## config.mk

```make
export PLATFORM = asap7
export DESIGN_NAME = if_stage
export DESIGN_NICKNAME = d
export VERILOG_FILES = /design/src/rtl/if_stage.sv
export SDC_FILE = /design/constraint.sdc
export NUM_CORES = 1
export LEC_CHECK = 0
export BUFFER_PORTS_ARGS = -buffer_cell BUFx3_ASAP7_75t_R
export CAP_MARGIN = 10
export CORE_MARGIN = 3
export CORE_UTILIZATION = 57
export CORNER = BC
export CTS_CLUSTER_SIZE = 25
export DETAILED_ROUTE_END_ITERATION = 8
export PLACE_DENSITY = 0.82
export SLEW_MARGIN = 20
export SYNTH_ARGS = -nofsm -noshare
export SYNTH_HDL_FRONTEND = slang
export SYNTH_SLANG_ARGS = --single-unit
```

## constraint.sdc

```tcl
# times in ps, capacitances in fF
create_clock -name clk -period 470 [get_ports clk]
set_clock_uncertainty 20 [all_clocks]
set_input_delay 117.5 -clock clk [delete_from_list [all_inputs] [get_ports clk]]
set_output_delay 117.5 -clock clk [all_outputs]
set_load 3 [all_outputs]
```

## src/rtl/if_stage.sv

```systemverilog
// if_stage: instruction-fetch stage of the 5-stage pipeline.
//
// Owns the fetch PC and the IF/ID pipeline register. Fetches through a
// request/response instruction-memory handshake with variable latency and at
// most one request outstanding. A one-entry skid buffer holds a response that
// arrives while decode is stalled. Stall, flush and branch/jump redirect
// commands come from the hazard/branch logic.
//
// Ports:
//   clk            pipeline clock, rising edge
//   reset          asynchronous active-low reset
//   imem_req       fetch request valid (asserted only in REQ)
//   imem_addr      fetch address, equals pc_out
//   imem_ready     memory accepts the request this cycle
//   imem_rvalid    response data valid
//   imem_rdata     response instruction
//   stall          decode cannot accept; IF/ID holds
//   flush          invalidate IF/ID contents this cycle
//   redirect_valid branch/jump taken
//   redirect_pc    new fetch target (bits [1:0] forced to 0)
//   ifid_valid     IF/ID slot holds a live instruction
//   ifid_instr     instruction to decode (NOP_INSTR when empty)
//   ifid_pc        address of ifid_instr
//   ifid_pc_plus4  ifid_pc + 4
//   pc_out         current fetch PC, for debug
module if_stage #(
  parameter int unsigned       XLEN      = 32,
  parameter logic [XLEN-1:0]   RESET_PC  = '0,
  parameter logic [XLEN-1:0]   NOP_INSTR = '0
) (
  input  logic            clk,
  input  logic            reset,
  output logic            imem_req,
  output logic [XLEN-1:0] imem_addr,
  input  logic            imem_ready,
  input  logic            imem_rvalid,
  input  logic [XLEN-1:0] imem_rdata,
  input  logic            stall,
  input  logic            flush,
  input  logic            redirect_valid,
  input  logic [XLEN-1:0] redirect_pc,
  output logic            ifid_valid,
  output logic [XLEN-1:0] ifid_instr,
  output logic [XLEN-1:0] ifid_pc,
  output logic [XLEN-1:0] ifid_pc_plus4,
  output logic [XLEN-1:0] pc_out
);

  typedef enum logic [2:0] {
    S_IDLE,
    S_REQ,
    S_WAIT,
    S_HOLD,
    S_DROP
  } state_e;

  state_e          state_q, state_d;
  logic [XLEN-1:0] pc_q, pc_d;
  logic [XLEN-1:0] tag_q, tag_d;
  logic [XLEN-1:0] skid_instr_q, skid_instr_d;
  logic [XLEN-1:0] skid_pc_q, skid_pc_d;
  logic            ifid_valid_q, ifid_valid_d;
  logic [XLEN-1:0] ifid_instr_q, ifid_instr_d;
  logic [XLEN-1:0] ifid_pc_q, ifid_pc_d;
  logic [XLEN-1:0] ifid_pc_plus4_q, ifid_pc_plus4_d;

  logic            redir;
  logic [XLEN-1:0] redir_target;
  logic            load;
  logic [XLEN-1:0] load_instr;
  logic [XLEN-1:0] load_pc;

  assign redir        = redirect_valid && (state_q != S_IDLE);
  assign redir_target = redirect_pc & ~XLEN'(3);

  always_comb begin
    state_d      = state_q;
    pc_d         = pc_q;
    tag_d        = tag_q;
    skid_instr_d = skid_instr_q;
    skid_pc_d    = skid_pc_q;
    load         = 1'b0;
    load_instr   = imem_rdata;
    load_pc      = tag_q;

    unique case (state_q)
      S_IDLE: state_d = S_REQ;

      // The request in flight this cycle still carries the old pc even when
      // redirecting; if it gets accepted its response must be dropped.
      S_REQ: begin
        if (redirect_valid) begin
          pc_d = redir_target;
          if (imem_ready) state_d = S_DROP;
        end else if (imem_ready) begin
          tag_d   = pc_q;
          pc_d    = pc_q + XLEN'(4);
          state_d = S_WAIT;
        end
      end

      S_WAIT: begin
        if (redirect_valid) begin
          pc_d    = redir_target;
          state_d = imem_rvalid ? S_REQ : S_DROP;
        end else if (imem_rvalid) begin
          if (!stall) begin
            load    = 1'b1;
            state_d = S_REQ;
          end else begin
            skid_instr_d = imem_rdata;
            skid_pc_d    = tag_q;
            state_d      = S_HOLD;
          end
        end
      end

      S_HOLD: begin
        if (redirect_valid) begin
          pc_d    = redir_target;
          state_d = S_REQ;
        end else if (!stall) begin
          load       = 1'b1;
          load_instr = skid_instr_q;
          load_pc    = skid_pc_q;
          state_d    = S_REQ;
        end
      end

      S_DROP: begin
        if (redirect_valid) pc_d = redir_target;
        if (imem_rvalid)    state_d = S_REQ;
      end

      default: state_d = S_IDLE;
    endcase

    if (redir) begin
      skid_instr_d = '0;
      skid_pc_d    = '0;
    end
  end

  // IF/ID: flush/redirect kill the slot, stall holds it, otherwise it takes
  // the new instruction or becomes a bubble (pc fields keep their value).
  always_comb begin
    ifid_valid_d    = ifid_valid_q;
    ifid_instr_d    = ifid_instr_q;
    ifid_pc_d       = ifid_pc_q;
    ifid_pc_plus4_d = ifid_pc_plus4_q;
    if (flush || redir) begin
      ifid_valid_d = 1'b0;
      ifid_instr_d = NOP_INSTR;
    end else if (!stall) begin
      if (load) begin
        ifid_valid_d    = 1'b1;
        ifid_instr_d    = load_instr;
        ifid_pc_d       = load_pc;
        ifid_pc_plus4_d = load_pc + XLEN'(4);
      end else begin
        ifid_valid_d = 1'b0;
        ifid_instr_d = NOP_INSTR;
      end
    end
  end

  always_ff @(posedge clk or negedge reset) begin
    if (!reset) begin
      state_q         <= S_IDLE;
      pc_q            <= RESET_PC;
      tag_q           <= '0;
      skid_instr_q    <= '0;
      skid_pc_q       <= '0;
      ifid_valid_q    <= 1'b0;
      ifid_instr_q    <= NOP_INSTR;
      ifid_pc_q       <= '0;
      ifid_pc_plus4_q <= '0;
    end else begin
      state_q         <= state_d;
      pc_q            <= pc_d;
      tag_q           <= tag_d;
      skid_instr_q    <= skid_instr_d;
      skid_pc_q       <= skid_pc_d;
      ifid_valid_q    <= ifid_valid_d;
      ifid_instr_q    <= ifid_instr_d;
      ifid_pc_q       <= ifid_pc_d;
      ifid_pc_plus4_q <= ifid_pc_plus4_d;
    end
  end

  assign imem_req      = (state_q == S_REQ);
  assign imem_addr     = pc_q;
  assign pc_out        = pc_q;
  assign ifid_valid    = ifid_valid_q;
  assign ifid_instr    = ifid_instr_q;
  assign ifid_pc       = ifid_pc_q;
  assign ifid_pc_plus4 = ifid_pc_plus4_q;

endmodule

```

==> impl_results.html, run 1 <==
<table>
<tr><th>Metric</th><th>Value</th></tr>
<tr><th colspan="2">Floorplan</th></tr>
<tr><td>Die height</td><td>23.5 um</td></tr>
<tr><td>Width of the die</td><td>around 24 um</td></tr>
<tr><td>Number of placement rows</td><td>64</td></tr>
<tr><td>Area of the core</td><td>slightly above 300 um2</td></tr>
<tr><td>Initial standard-cell utilization of the core</td><td>between 50% and 60%</td></tr>
<tr><td>Ports placed on the boundary</td><td>233</td></tr>
<tr><td>DIE AREA</td><td>approximately 550 um2</td></tr>
<tr><th colspan="2">Layout</th></tr>
<tr><td>Post-route cell area</td><td>a little over 200 um2</td></tr>
<tr><td>Share of layout cells above drive strength 1</td><td>a little under a third</td></tr>
<tr><td>Layout overhead on the synthesized area</td><td>18.7%</td></tr>
<tr><td>Net count of the finished layout</td><td>between 1500 and 2000</td></tr>
<tr><td>Area used by sequential logic in the layout</td><td>84.2 um2</td></tr>
<tr><td>Utilization of the core after routing</td><td>68.8%</td></tr>
<tr><td>Area of the multi-input gates</td><td>between 70 and 80 um2</td></tr>
<tr><td>Number of fillers in the final layout</td><td>around 1700</td></tr>
<tr><td>Final antenna diode count</td><td>0</td></tr>
<tr><th colspan="2">Setup path</th></tr>
<tr><td>CP Cell Sequence</td><td>INVx1 -&gt; OR3x1 -&gt; INVx1 -&gt; BUFx3</td></tr>
<tr><td>Critical path required time</td><td>roughly 330 ps</td></tr>
<tr><td>Crit path arrival time</td><td>roughly 270 ps</td></tr>
<tr><td>Critical path capture point type</td><td>output pin</td></tr>
<tr><td>Delay of the slowest cell on the worst path</td><td>~77 ps</td></tr>
<tr><td>Kind of critical path</td><td>flip-flop to output pin</td></tr>
<tr><td>Slowest cell on the critical path</td><td>DFFASRHQNx1</td></tr>
<tr><td>Crit path launch type</td><td>flip-flop</td></tr>
<tr><td>Biggest fanout along the worst timing path</td><td>16</td></tr>
<tr><td>Most common cell type on the critical path</td><td>INVx1</td></tr>
<tr><th colspan="2">Routing</th></tr>
<tr><td>Per-cell via count in the routed design</td><td>7.23</td></tr>
<tr><td>Drc violations</td><td>0</td></tr>
<tr><td>Routed wire length</td><td>between 4000 and 5000 um</td></tr>
<tr><td>Number of DRC violations after detailed-routing iteration 0</td><td>between 200 and 300</td></tr>
<tr><td>ANT nets after route</td><td>0</td></tr>
<tr><td>M4 Wirelength</td><td>685 um</td></tr>
<tr><td>Per-cell routed wire length</td><td>~2.4 um</td></tr>
<tr><td>M2 routed wirelength after detailed routing</td><td>approximately 1400 um</td></tr>
<tr><td>Detailed-router iteration count before antenna repair</td><td>4</td></tr>
<tr><td>Routed M3 length</td><td>1910 um</td></tr>
<tr><td>Detailed-route via count</td><td>12800</td></tr>
<tr><th colspan="2">Min path</th></tr>
<tr><td>Path category of the worst min-delay check</td><td>flip-flop to flip-flop</td></tr>
<tr><th colspan="2">Clock tree</th></tr>
<tr><td>Post-CTS setup buffers</td><td>0</td></tr>
<tr><td>Number of buffers inserted for hold repair after clock tree synthesis</td><td>0</td></tr>
<tr><td>CTS tree</td><td>built</td></tr>
<tr><td>Clock Sinks</td><td>about 220</td></tr>
<tr><td>Worst skew pair latency</td><td>~74 ps</td></tr>
<tr><td>Clk root buf</td><td>BUFx4</td></tr>
<tr><td>Number of resized instances in the post-cts repair step</td><td>0</td></tr>
<tr><td>Total CTS buffers</td><td>26</td></tr>
<tr><td>Longest Clk Path Bufs</td><td>3</td></tr>
<tr><td>Clock H-tree levels</td><td>1</td></tr>
<tr><td>Clock transition at the registers of the reported paths</td><td>12 ps</td></tr>
<tr><th colspan="2">Global route</th></tr>
<tr><td>Global-route wire length before repair</td><td>between 6000 and 7000 um</td></tr>
<tr><td>Maximum number of pins on one net before global-route repair</td><td>66</td></tr>
<tr><td>Total track usage</td><td>around 8.9%</td></tr>
<tr><td>Vias in the first global route</td><td>about 11000</td></tr>
<tr><td>Grt total ovfl</td><td>0</td></tr>
<tr><th colspan="2">Yosys</th></tr>
<tr><td>Ys flop type</td><td>DFFASRHQNx1</td></tr>
<tr><td>Leading post-synthesis cells by cell area</td><td>DFFASRHQNx1 (48%), AO21x1 (6.7%), OA21x2 (6.2%)</td></tr>
<tr><td>Post-Syn Area</td><td>~180 um2</td></tr>
<tr><td>Area fraction of the dominant cell type after synthesis</td><td>slightly below 50%</td></tr>
<tr><td>Area leader, netlist</td><td>DFFASRHQNx1</td></tr>
<tr><td>Seq/Total Area, Yosys</td><td>48.1%</td></tr>
<tr><td>Synth cell types</td><td>35</td></tr>
<tr><td>Number of warnings reported in the yosys synthesis log</td><td>1</td></tr>
<tr><td>Gate count after technology mapping</td><td>about 1200</td></tr>
<tr><td>Synthesized area per cell</td><td>between 0.1 and 0.15 um2</td></tr>
<tr><td>Number of synthesized register bits</td><td>222</td></tr>
<tr><td>Asr flop ratio synth</td><td>100%</td></tr>
<tr><th colspan="2">Status</th></tr>
<tr><td>Outcome</td><td>completed</td></tr>
<tr><th colspan="2">Timing</th></tr>
<tr><td>Final Max Slew Viols</td><td>0</td></tr>
<tr><td>Hold Violations, Final</td><td>0</td></tr>
<tr><td>Setup repair after global routing missed its margin</td><td>false</td></tr>
<tr><td>Sum of negative setup slack</td><td>0 ps</td></tr>
<tr><td>Worst Max-Slew Pin Slew</td><td>193 ps</td></tr>
<tr><td>Post-route worst hold slack</td><td>roughly 17 ps</td></tr>
<tr><td>Minimum period implied by the final worst setup slack</td><td>around 400 ps</td></tr>
<tr><td>Max-slew headroom at the worst pin</td><td>about two fifths</td></tr>
<tr><td>Period utilisation layout</td><td>approximately 88%</td></tr>
<tr><td>Highest achievable clock rate</td><td>~2.4 GHz</td></tr>
<tr><td># setup viols final</td><td>0</td></tr>
<tr><td>Post-layout worst setup margin</td><td>58.4 ps</td></tr>
<tr><th colspan="2">Place</th></tr>
<tr><td>Worst slack after detailed placement</td><td>38.5 ps</td></tr>
<tr><td>Cell Area, Placed</td><td>around 200 um2</td></tr>
<tr><td>Input/output buffers</td><td>226</td></tr>
<tr><td>Routability cong.</td><td>between 0.5 and 0.6</td></tr>
<tr><td>Total half-perimeter wirelength after legalization and detailed placement</td><td>3210 um</td></tr>
<tr><th colspan="2">Power and ir drop</th></tr>
<tr><td>Power per cell area</td><td>approximately 17000 mW/mm2</td></tr>
<tr><td>Static Leakage</td><td>roughly 100 nW</td></tr>
<tr><td>Worst ir drop on vdd</td><td>about 0.0050 V</td></tr>
<tr><th colspan="2">Job</th></tr>
<tr><td># Max-Cap Violations</td><td>0</td></tr>
</table>
layout by cell type (no fill, tap or decap), types with 3 or more instances in the layout:
| cell type | count |
|---|---|
| BUFx3 | 236 |
| INVx1 | 178 |
| OA211x2 | 11 |
| AND4x1 | 3 |
| AND3x1 | 42 |
| TIEHIx1 | 222 |
| AND5x1 | 6 |
| AOI21x1 | 13 |
| AO21x1 | 135 |
| OAI21x1 | 24 |
| NOR3x1 | 3 |
| OR5x1 | 16 |
| AO22x1 | 10 |
| BUFx4 | 4 |
| TIELOx1 | 4 |
| BUFx8 | 26 |
| OA31x2 | 5 |
| BUFx6f | 7 |
| OR4x1 | 24 |
| AO32x1 | 5 |
| AOI22x1 | 8 |
| NAND2x1 | 94 |
| OA21x2 | 106 |
| DFFASRHQNx1 | 222 |
| OR3x1 | 40 |
| OR2x2 | 24 |
| XOR2x2 | 8 |
| OAI22x1 | 66 |
| BUFx2 | 9 |
| AND2x2 | 43 |
| NOR2x1 | 28 |
routing by layer:
layer	GRT usage [%]	part of all wire [%]	up-vias
M1	-	-	4689
M2	20.0	34	6900
M3	16.5	45	987
M4	4.47	16	180
M5	2.72	5.2	0
M6	0	0	0
M7	0	0	-
critical path, delay by kind of cell, from the launching register on:
family / cells / cell delay [ps]
buffers and inverters: 3 / 89
flip-flops: 1 / 77
AND/OR/NAND/NOR: 1 / 34
cell type report:
| type | count | share of cell area, % |
|---|---|---|
| clock buffers | 40 | 2.88 |
| inverters | 178 | 3.75 |
| multi-input cells | 725 | 35.8 |
| flip-flops and latches | 222 | 40.5 |
| well taps | 128 | 1.80 |
| tie cells | 226 | 4.75 |
| repair buffers | 245 | 10.6 |
sequential cells by signal, indices dropped and copies added, names as in the netlist:
register,cells
ifid_instr,32
ifid_pc,32
skid_instr_q,32
skid_pc_q,32
ifid_pc_plus4,30
imem_addr,30
tag_q,30
state_q,3
ifid_valid,1
per-stage QoR:
step / std cells / total power, mW
floorplan: 1467 / 2.47
global placement: 1723 / 2.90
CTS: 1764 / 3.48
global route: 1764 / 3.59
finish: 1764 / 3.46
detailed placement: 1724 / 2.92
final timing paths:
check | endpoint | slack (ps) | depth (start not counted) | start
max | imem_req | 58 | 4 | state_q[1]$_DFFE_PN0P_
min | ifid_pc[1]$_DFFE_PN0P_ | 17 | 1 | skid_pc_q[1]$_DFFE_PN0P_
max reg2reg | ifid_pc_plus4[22]$_DFFE_PN0P_ | 71 | 8 | state_q[1]$_DFFE_PN0P_
min reg2reg | ifid_pc[1]$_DFFE_PN0P_ | 17 | 1 | skid_pc_q[1]$_DFFE_PN0P_
max in group asynchronous | ifid_instr[28]$_DFFE_PN0P_ | 286 | 2 | reset
min in group asynchronous | ifid_instr[26]$_DFFE_PN0P_ | 29 | 1 | reset
logic make-up (layout without fill, tap and decap cells):
| logic type | Yosys count | in the layout | synth area share (%) |
|---|---|---|---|
| AOI/OAI and AO/OA | 387 | 387 | 24.4 |
| and+or+nand+nor | 328 | 328 | 17.2 |
| buffers and inverters | 294 | 463 | 9.45 |
| DFF | 222 | 222 | 48.1 |
| xor gates and xnor gates | 10 | 10 | 0.916 |
| other | 2 | 226 | 0.0500 |
Yosys cell counts (all sizes together), types with 10 or more instances:
cell / count
DFFASRHQN: 222
INV: 178
AO21: 136
BUF: 116
OA21: 106
NAND2: 95
OAI22: 66
AND2: 43
AND3: 42
OR3: 42
NOR2: 28
OR2: 25
OR4: 25
OAI21: 24
OR5: 16
AOI21: 13
OA211: 11
AO22: 10
power breakdown:
part | switching [mW] | leakage (nW) | internal [mW] | total [mW]
registers | 0.230 | 24.6 | 0.916 | 1.15
logic | 0.928 | 73.3 | 0.829 | 1.76
clock network | 0.241 | 5.03 | 0.317 | 0.559
total | 1.40 | 103 | 2.06 | 3.46
Power figures use the tool's default switching activity.
==> inputs of run 2 (changes only) <==
GPL_TIMING_DRIVEN = 0   (was default)
==> run 2 against run 1 <==
  * Utilization grew 2.8 points
  * Sequential cell count unchanged
  * Maximum frequency grew 2.4%
  * Worst setup slack better by 9.5 ps
  * Total power is 5.8% higher
  * Critical path depth rose by 2
  * Register-to-register slack gained 51 ps
  * Highest routed layer is now M6
==> impl_results.html, run 2 (synthesis results as in run 1) <==
<table>
<tr><th>Metric</th><th>Value</th></tr>
<tr><th colspan="2">Setup path</th></tr>
<tr><td>Crit path launch type</td><td>flip-flop</td></tr>
<tr><td>CP Cell Sequence</td><td>BUFx2 -&gt; INVx1 -&gt; BUFx2 -&gt; OR3x1 -&gt; INVx1 -&gt; BUFx3</td></tr>
<tr><td>FF-to-FF setup slack</td><td>121 ps (+51 ps)</td></tr>
<tr><td>Startpoint of the worst setup timing path</td><td>state_q[2]$_DFFE_PN0P_</td></tr>
<tr><td>Critical path capture point type</td><td>output pin</td></tr>
<tr><td>Delay of the slowest cell on the worst path</td><td>38 ps (-38 ps)</td></tr>
<tr><td>Crit path arrival time</td><td>265 ps (-9 ps)</td></tr>
<tr><td>Critical path required time</td><td>333 ps (about the same)</td></tr>
<tr><td>Kind of critical path</td><td>flip-flop to output pin</td></tr>
<tr><td>End of the worst register-to-register path</td><td>ifid_pc_plus4[20]$_DFFE_PN0P_</td></tr>
<tr><td>Slowest cell on the critical path</td><td>DFFASRHQNx1</td></tr>
<tr><td>Capturing element of the worst setup path</td><td>imem_req</td></tr>
<tr><td>Biggest fanout along the worst timing path</td><td>10 (-6)</td></tr>
<tr><td>Launching point of the worst reg2reg path</td><td>state_q[1]$_DFFE_PN0P_</td></tr>
<tr><td>Cells on worst reg2reg path</td><td>10 (+2)</td></tr>
<tr><th colspan="2">Floorplan</th></tr>
<tr><td>Area of the core</td><td>302 um2 (unchanged)</td></tr>
<tr><td>Die height</td><td>23.5 um (unchanged)</td></tr>
<tr><td>Width of the die</td><td>23.5 um (unchanged)</td></tr>
<tr><td>DIE AREA</td><td>553 um2 (unchanged)</td></tr>
<tr><td>Initial standard-cell utilization of the core</td><td>57.9% (unchanged)</td></tr>
<tr><td>Number of placement rows</td><td>64 (unchanged)</td></tr>
<tr><td>Ports placed on the boundary</td><td>233 (unchanged)</td></tr>
<tr><th colspan="2">Layout</th></tr>
<tr><td>Post-route cell area</td><td>216 um2 (+4.1%)</td></tr>
<tr><td>Most frequent standard cell in the layout excluding fill and tap cells</td><td>BUFx3</td></tr>
<tr><td>Area of the multi-input gates</td><td>74.3 um2 (-0.14%)</td></tr>
<tr><td>Share of layout cells above drive strength 1</td><td>34.0% (+4.0 points)</td></tr>
<tr><td>Net count of the finished layout</td><td>1793 (+5.8%)</td></tr>
<tr><td>Number of fillers in the final layout</td><td>1682 (+1.3%)</td></tr>
<tr><td>Final antenna diode count</td><td>0 (unchanged)</td></tr>
<tr><td>Number of standard cells in the layout, taps in and fillers out</td><td>1868 (+5.9%)</td></tr>
<tr><td>Area used by sequential logic in the layout</td><td>84.2 um2 (unchanged)</td></tr>
<tr><td>Leading cell types in the layout, fill and taps excluded</td><td>BUFx3 (225), DFFASRHQNx1 (222), TIEHIx1 (222), INVx1 (178), AO21x1 (135)</td></tr>
<tr><td>Layout overhead on the synthesized area</td><td>23.6%</td></tr>
<tr><th colspan="2">Status</th></tr>
<tr><td>Outcome</td><td>completed</td></tr>
<tr><th colspan="2">Clock tree</th></tr>
<tr><td>Number of buffers inserted for hold repair after clock tree synthesis</td><td>0 (unchanged)</td></tr>
<tr><td>Number of resized instances in the post-cts repair step</td><td>0 (unchanged)</td></tr>
<tr><td>Worst skew pair latency</td><td>73 ps (about the same)</td></tr>
<tr><td>Total CTS buffers</td><td>26 (unchanged)</td></tr>
<tr><td>Clock H-tree levels</td><td>1 (unchanged)</td></tr>
<tr><td>Longest Clk Path Bufs</td><td>3 (unchanged)</td></tr>
<tr><td>CTS tree</td><td>built</td></tr>
<tr><td>Clock transition at the registers of the reported paths</td><td>13 ps (about the same)</td></tr>
<tr><td>Clock Sinks</td><td>222 (unchanged)</td></tr>
<tr><td>Clk root buf</td><td>BUFx4</td></tr>
<tr><td>Post-CTS setup buffers</td><td>0 (unchanged)</td></tr>
<tr><th colspan="2">Global route</th></tr>
<tr><td>Maximum number of pins on one net before global-route repair</td><td>91 (+38%)</td></tr>
<tr><td>Vias in the first global route</td><td>12100 (+5.6%)</td></tr>
<tr><td>Global-route wire length before repair</td><td>6930 um (+7.1%)</td></tr>
<tr><td>Total track usage</td><td>9.61% (+0.75 points)</td></tr>
<tr><td>Grt total ovfl</td><td>0 (unchanged)</td></tr>
<tr><th colspan="2">Routing</th></tr>
<tr><td>Detailed-route via count</td><td>13600 (+6.7%)</td></tr>
<tr><td>Detailed-router iteration count before antenna repair</td><td>4 (unchanged)</td></tr>
<tr><td>ANT nets after route</td><td>0 (unchanged)</td></tr>
<tr><td>Per-cell via count in the routed design</td><td>7.29 (+0.79%)</td></tr>
<tr><td>Number of DRC violations after detailed-routing iteration 0</td><td>281 (+1.4%)</td></tr>
<tr><td>Drc violations</td><td>0 (unchanged)</td></tr>
<tr><td>Per-cell routed wire length</td><td>2.45 um (+1.3%)</td></tr>
<tr><td>Routed wire length</td><td>4580 um (+7.3%)</td></tr>
<tr><th colspan="2">Place</th></tr>
<tr><td>Cell Area, Placed</td><td>209 um2 (+3.5%)</td></tr>
<tr><td>Total half-perimeter wirelength after legalization and detailed placement</td><td>3600 um (+12%)</td></tr>
<tr><td>Input/output buffers</td><td>225 (-0.44%)</td></tr>
<tr><td>Inst Count DP</td><td>1822 (+5.7%)</td></tr>
<tr><td>Worst slack after detailed placement</td><td>61.9 ps (+23.3 ps)</td></tr>
<tr><td>Routability cong.</td><td>0.566 (+0.62%)</td></tr>
<tr><th colspan="2">Timing</th></tr>
<tr><td>Setup repair after global routing missed its margin</td><td>false</td></tr>
<tr><td>Sum of negative setup slack</td><td>0 ps (unchanged)</td></tr>
<tr><td>Highest achievable clock rate</td><td>2.49 GHz (+2.4%)</td></tr>
<tr><td>Minimum period implied by the final worst setup slack</td><td>402 ps (-9.50 ps)</td></tr>
<tr><td># setup viols final</td><td>0 (unchanged)</td></tr>
<tr><td>Worst Max-Slew Pin Slew</td><td>242 ps (+49.2 ps)</td></tr>
<tr><td>Period utilisation layout</td><td>85.5% (-2.0 points)</td></tr>
<tr><td>Hold Violations, Final</td><td>0 (unchanged)</td></tr>
<tr><td>Final Max Slew Viols</td><td>0 (unchanged)</td></tr>
<tr><td>Post-layout worst setup margin</td><td>67.9 ps (+9.50 ps)</td></tr>
<tr><td>Max-slew headroom at the worst pin</td><td>24.3% (-15 points)</td></tr>
<tr><th colspan="2">Power and ir drop</th></tr>
<tr><td>Total power consumption of the routed design</td><td>3.66 mW (+5.8%)</td></tr>
<tr><td>Worst ir drop on vdd</td><td>0.00454 V (-10%)</td></tr>
<tr><td>Static Leakage</td><td>110 nW (+7.1%)</td></tr>
<tr><td>Power per cell area</td><td>16900 mW/mm2 (+1.6%)</td></tr>
<tr><th colspan="2">Min path</th></tr>
<tr><td>Hold wc startpoint</td><td>skid_pc_q[0]$_DFFE_PN0P_</td></tr>
<tr><td>Path category of the worst min-delay check</td><td>flip-flop to flip-flop</td></tr>
<tr><th colspan="2">Job</th></tr>
<tr><td># Max-Cap Violations</td><td>0 (unchanged)</td></tr>
</table>
run 2: cell count changes in the layout (fill, tap and decap cells not counted), moves of 2 or more:
| cell | before | now |
|---|---|---|
| BUFx16f | 0 | 2 |
| BUFx12 | 2 | 5 |
| BUFx6f | 7 | 5 |
| OR3x1 | 40 | 42 |
| BUFx8 | 26 | 31 |
| BUFx3 | 236 | 225 |
| OR3x2 | 2 | 0 |
| BUFx2 | 9 | 116 |
run 2: worst min path at each step:
stage,endpoint,slack (ps),depth (start not counted)
2_1_floorplan,ifid_pc[2]$_DFFE_PN0P_,17,1
3_3_place_gp,skid_pc_q[27]$_DFFE_PN0P_,18,1
3_5_place_dp,skid_pc_q[28]$_DFFE_PN0P_,18,1
4_1_cts,ifid_pc[0]$_DFFE_PN0P_,17,1
5_1_grt,ifid_pc[0]$_DFFE_PN0P_,19,1
6_report,ifid_pc[0]$_DFFE_PN0P_,17,1
run 2: stage by stage:
step,util (%),hold WS (ps)
after floorplan,-,16.9
after global placement,68.9,18.0
after detailed placement,69.1,18.0
after CTS,71.6,16.9
after global routing,71.6,18.5
final,71.6,16.7
run 2: critical path, delay by kind of cell (launching register included):
family,cells,cell delay (ps)
buf+inv,5,122
flops,1,38
simple gates,1,29
run 2: routing by layer:
layer,vias up,GRT usage [%],wire length [um]
M3,1169,18.6,2130
M2,7369,21.2,1480
M7,-,0,0
M6,0,0.0983,5
M5,2,2.83,223
M1,4891,-,-
M4,184,4.38,734
run 2: layout make-up:
cell class / count / area share [%]
flip-flops and latches: 222 / 38.9
multi-input cells: 725 / 34.3
repair buffers: 227 / 9.42
tie cells: 226 / 4.57
plain buffers: 116 / 4.05
inverters: 178 / 3.60
clock buffers: 44 / 3.36
well taps: 128 / 1.72
clock inverters: 2 / 0.0741
run 2: power breakdown:
group	switching, mW	total [mW]	leakage, nW	internal, mW
Sequential	0.216	1.13	24.6	0.917
Clock	0.256	0.654	6.42	0.399
Combinational	0.983	1.88	79.2	0.892
Total	1.46	3.66	110	2.21
==> inputs of run 3 (changes only) <==
CELL_PAD_IN_SITES_DETAIL_PLACEMENT = 1   (was default)
CELL_PAD_IN_SITES_GLOBAL_PLACEMENT = 1   (was default)
CORE_UTILIZATION = 46   (was 57)
PLACE_DENSITY = default   (was 0.82)
PLACE_DENSITY_LB_ADDON = 0.1   (was default)
==> run 3 against run 2 <==
  * Design area rose by 0.28%
  * Global-route usage fell by 0.63 points
  * Largest power group unchanged
  * Worst setup slack got worse by 6.2 ps
==> impl_results.html, run 3 (synthesis results as in run 1) <==
<table>
<tr><th>Metric</th><th>Value</th></tr>
<tr><th colspan="2">Setup path</th></tr>
<tr><td>Kind of critical path</td><td>flip-flop to output pin</td></tr>
<tr><td>Critical path capture point type</td><td>output pin</td></tr>
<tr><td>FF-to-FF setup slack</td><td>117 ps (-4 ps)</td></tr>
<tr><td>Critical path required time</td><td>333 ps (about the same)</td></tr>
<tr><td>Capturing element of the worst setup path</td><td>imem_req</td></tr>
<tr><td>End of the worst register-to-register path</td><td>ifid_pc_plus4[16]$_DFFE_PN0P_</td></tr>
<tr><td>Launching point of the worst reg2reg path</td><td>state_q[1]$_DFFE_PN0P_</td></tr>
<tr><td>Cells on worst reg2reg path</td><td>10 (unchanged)</td></tr>
<tr><td>Startpoint of the worst setup timing path</td><td>state_q[2]$_DFFE_PN0P_</td></tr>
<tr><td>Crit path arrival time</td><td>271 ps (+6 ps)</td></tr>
<tr><td>Crit path launch type</td><td>flip-flop</td></tr>
<tr><td>Biggest fanout along the worst timing path</td><td>10 (unchanged)</td></tr>
<tr><th colspan="2">Clock tree</th></tr>
<tr><td>CTS tree</td><td>built</td></tr>
<tr><td>Total CTS buffers</td><td>27 (+3.8%)</td></tr>
<tr><td>Clk root buf</td><td>BUFx4</td></tr>
<tr><td>Number of buffers inserted for hold repair after clock tree synthesis</td><td>0 (unchanged)</td></tr>
<tr><td>Worst skew pair latency</td><td>74 ps (+2 ps)</td></tr>
<tr><td>Number of resized instances in the post-cts repair step</td><td>0 (unchanged)</td></tr>
<tr><td>Clock H-tree levels</td><td>1 (unchanged)</td></tr>
<tr><td>Clock Sinks</td><td>222 (unchanged)</td></tr>
<tr><td>Post-CTS setup buffers</td><td>0 (unchanged)</td></tr>
<tr><td>Longest Clk Path Bufs</td><td>3 (unchanged)</td></tr>
<tr><td>Clock transition at the registers of the reported paths</td><td>12 ps (about the same)</td></tr>
<tr><th colspan="2">Place</th></tr>
<tr><td>Cell Area, Placed</td><td>209 um2 (+0.20%)</td></tr>
<tr><td>Total half-perimeter wirelength after legalization and detailed placement</td><td>3920 um (+8.9%)</td></tr>
<tr><td>Input/output buffers</td><td>225 (unchanged)</td></tr>
<tr><td>Routability cong.</td><td>0.566 (about the same)</td></tr>
<tr><th colspan="2">Timing</th></tr>
<tr><td>Worst Max-Slew Pin Slew</td><td>188 ps (-53.6 ps)</td></tr>
<tr><td># setup viols final</td><td>0 (unchanged)</td></tr>
<tr><td>Highest achievable clock rate</td><td>2.45 GHz (-1.5%)</td></tr>
<tr><td>Final Max Slew Viols</td><td>0 (unchanged)</td></tr>
<tr><td>Max-slew headroom at the worst pin</td><td>41.1% (+17 points)</td></tr>
<tr><td>Setup repair after global routing missed its margin</td><td>false</td></tr>
<tr><td>Hold Violations, Final</td><td>0 (unchanged)</td></tr>
<tr><td>Period utilisation layout</td><td>86.9% (+1.3 points)</td></tr>
<tr><td>Sum of negative setup slack</td><td>0 ps (unchanged)</td></tr>
<tr><td>Minimum period implied by the final worst setup slack</td><td>408 ps (+6.16 ps)</td></tr>
<tr><th colspan="2">Global route</th></tr>
<tr><td>Vias in the first global route</td><td>12600 (+4.2%)</td></tr>
<tr><td>Global-route wire length before repair</td><td>7450 um (+7.5%)</td></tr>
<tr><td>Grt total ovfl</td><td>0 (unchanged)</td></tr>
<tr><td>Total track usage</td><td>8.98% (-0.63 points)</td></tr>
<tr><td>Maximum number of pins on one net before global-route repair</td><td>81 (-11%)</td></tr>
<tr><th colspan="2">Floorplan</th></tr>
<tr><td>Area of the core</td><td>373 um2 (+23%)</td></tr>
<tr><td>Width of the die</td><td>25.5 um (+8.4%)</td></tr>
<tr><td>Number of placement rows</td><td>71 (+11%)</td></tr>
<tr><td>Die height</td><td>25.5 um (+8.4%)</td></tr>
<tr><td>Initial standard-cell utilization of the core</td><td>47.0% (-11 points)</td></tr>
<tr><td>Ports placed on the boundary</td><td>233 (unchanged)</td></tr>
<tr><td>DIE AREA</td><td>651 um2 (+18%)</td></tr>
<tr><th colspan="2">Routing</th></tr>
<tr><td>M4 Wirelength</td><td>635 um (-13%)</td></tr>
<tr><td>M2 routed wirelength after detailed routing</td><td>1810 um (+22%)</td></tr>
<tr><td>Per-cell via count in the routed design</td><td>7.13 (-2.2%)</td></tr>
<tr><td>Routed M3 length</td><td>2330 um (+9.6%)</td></tr>
<tr><td>Per-cell routed wire length</td><td>2.64 um (+7.7%)</td></tr>
<tr><td>Number of DRC violations after detailed-routing iteration 0</td><td>232 (-17%)</td></tr>
<tr><td>ANT nets after route</td><td>0 (unchanged)</td></tr>
<tr><td>Detailed-router iteration count before antenna repair</td><td>4 (unchanged)</td></tr>
<tr><td>Drc violations</td><td>0 (unchanged)</td></tr>
<tr><td>Detailed-route via count</td><td>13400 (-1.4%)</td></tr>
<tr><td>Routed wire length</td><td>4970 um (+8.6%)</td></tr>
<tr><th colspan="2">Job</th></tr>
<tr><td># Max-Cap Violations</td><td>0 (unchanged)</td></tr>
<tr><th colspan="2">Layout</th></tr>
<tr><td>Post-route cell area</td><td>217 um2 (+0.28%)</td></tr>
<tr><td>Net count of the finished layout</td><td>1794 (+0.056%)</td></tr>
<tr><td>Share of layout cells above drive strength 1</td><td>34.0% (+0.076 points)</td></tr>
<tr><td>Leading cell types in the layout, fill and taps excluded</td><td>BUFx3 (225), DFFASRHQNx1 (222), TIEHIx1 (222), INVx1 (178), AO21x1 (135)</td></tr>
<tr><td>Final antenna diode count</td><td>0 (unchanged)</td></tr>
<tr><td>Most frequent standard cell in the layout excluding fill and tap cells</td><td>BUFx3</td></tr>
<tr><td>Layout overhead on the synthesized area</td><td>24.0%</td></tr>
<tr><th colspan="2">Status</th></tr>
<tr><td>Outcome</td><td>completed</td></tr>
<tr><th colspan="2">Power and ir drop</th></tr>
<tr><td>Power per cell area</td><td>17000 mW/mm2 (+0.41%)</td></tr>
<tr><td>Total power consumption of the routed design</td><td>3.69 mW (+0.68%)</td></tr>
<tr><td>Static Leakage</td><td>110 nW (+0.10%)</td></tr>
<tr><td>Worst ir drop on vdd</td><td>0.00370 V (-18%)</td></tr>
<tr><th colspan="2">Min path</th></tr>
<tr><td>Path category of the worst min-delay check</td><td>flip-flop to flip-flop</td></tr>
</table>
run 3: changes by cell type in the layout (fill, tap and decap cells not counted):
cell	previous run	this run
BUFx12	5	4
BUFx2	116	118
BUFx8	31	33
INVx3	1	0
run 3: worst max-delay path, cell delays in order, from the launching register on:
cell and delay (ps):
DFFASRHQNx1 38, BUFx2 24, INVx1 20, BUFx2 29, OR3x1 29, INVx1 29
BUFx3 23
run 3: worst min-delay path by stage:
stage	startpoint	end	slack (ps)	depth (start not counted)
6_report	ifid_pc[2]$_DFFE_PN0P_	ifid_pc[2]$_DFFE_PN0P_	18	1
5_1_grt	reset	ifid_instr[24]$_DFFE_PN0P_	15	1
4_1_cts	ifid_pc[2]$_DFFE_PN0P_	ifid_pc[2]$_DFFE_PN0P_	18	1
3_5_place_dp	skid_pc_q[27]$_DFFE_PN0P_	skid_pc_q[27]$_DFFE_PN0P_	18	1
3_3_place_gp	skid_pc_q[27]$_DFFE_PN0P_	skid_pc_q[27]$_DFFE_PN0P_	18	1
2_1_floorplan	ifid_pc[2]$_DFFE_PN0P_	ifid_pc[2]$_DFFE_PN0P_	17	1
run 3: routing by layer:
| layer | GRT usage, % | vias to the layer above | share of wire (%) |
|---|---|---|---|
| M4 | 4.20 | 175 | 13 |
| M2 | 19.6 | 7567 | 36 |
| M6 | 0 | 0 | 0 |
| M7 | 0 | - | 0 |
| M1 | - | 4894 | - |
| M5 | 2.06 | 0 | 3.9 |
| M3 | 17.9 | 792 | 47 |
run 3: cell type report:
cell class / instances / area, um2
Fill cell: 2781 / 156
Sequential cell: 222 / 84.2
Multi-Input combinational cell: 725 / 74.3
Timing Repair Buffer: 227 / 20.4
Tie cell: 226 / 9.89
Buffer: 116 / 8.76
Inverter: 178 / 7.79
Clock buffer: 47 / 7.52
Tap cell: 142 / 4.14
Clock inverter: 1 / 0.0875
run 3: per-stage QoR:
step	utilization (%)	hold slack, ps	instances	setup WS [ps]
2_1_floorplan	-	16.9	1467	90.1
5_1_grt	58.2	15.1	1884	50.7
6_report	58.2	18.1	1884	61.8
3_3_place_gp	56.0	17.9	1834	63.4
3_5_place_dp	56.2	18.0	1836	60.5
4_1_cts	58.2	18.5	1884	62.4
run 3: report_power, final:
group / internal, mW / switching [mW] / leakage (nW)
Combinational: 0.893 / 0.994 / 79.2
Clock: 0.408 / 0.260 / 6.53
Sequential: 0.917 / 0.217 / 24.6
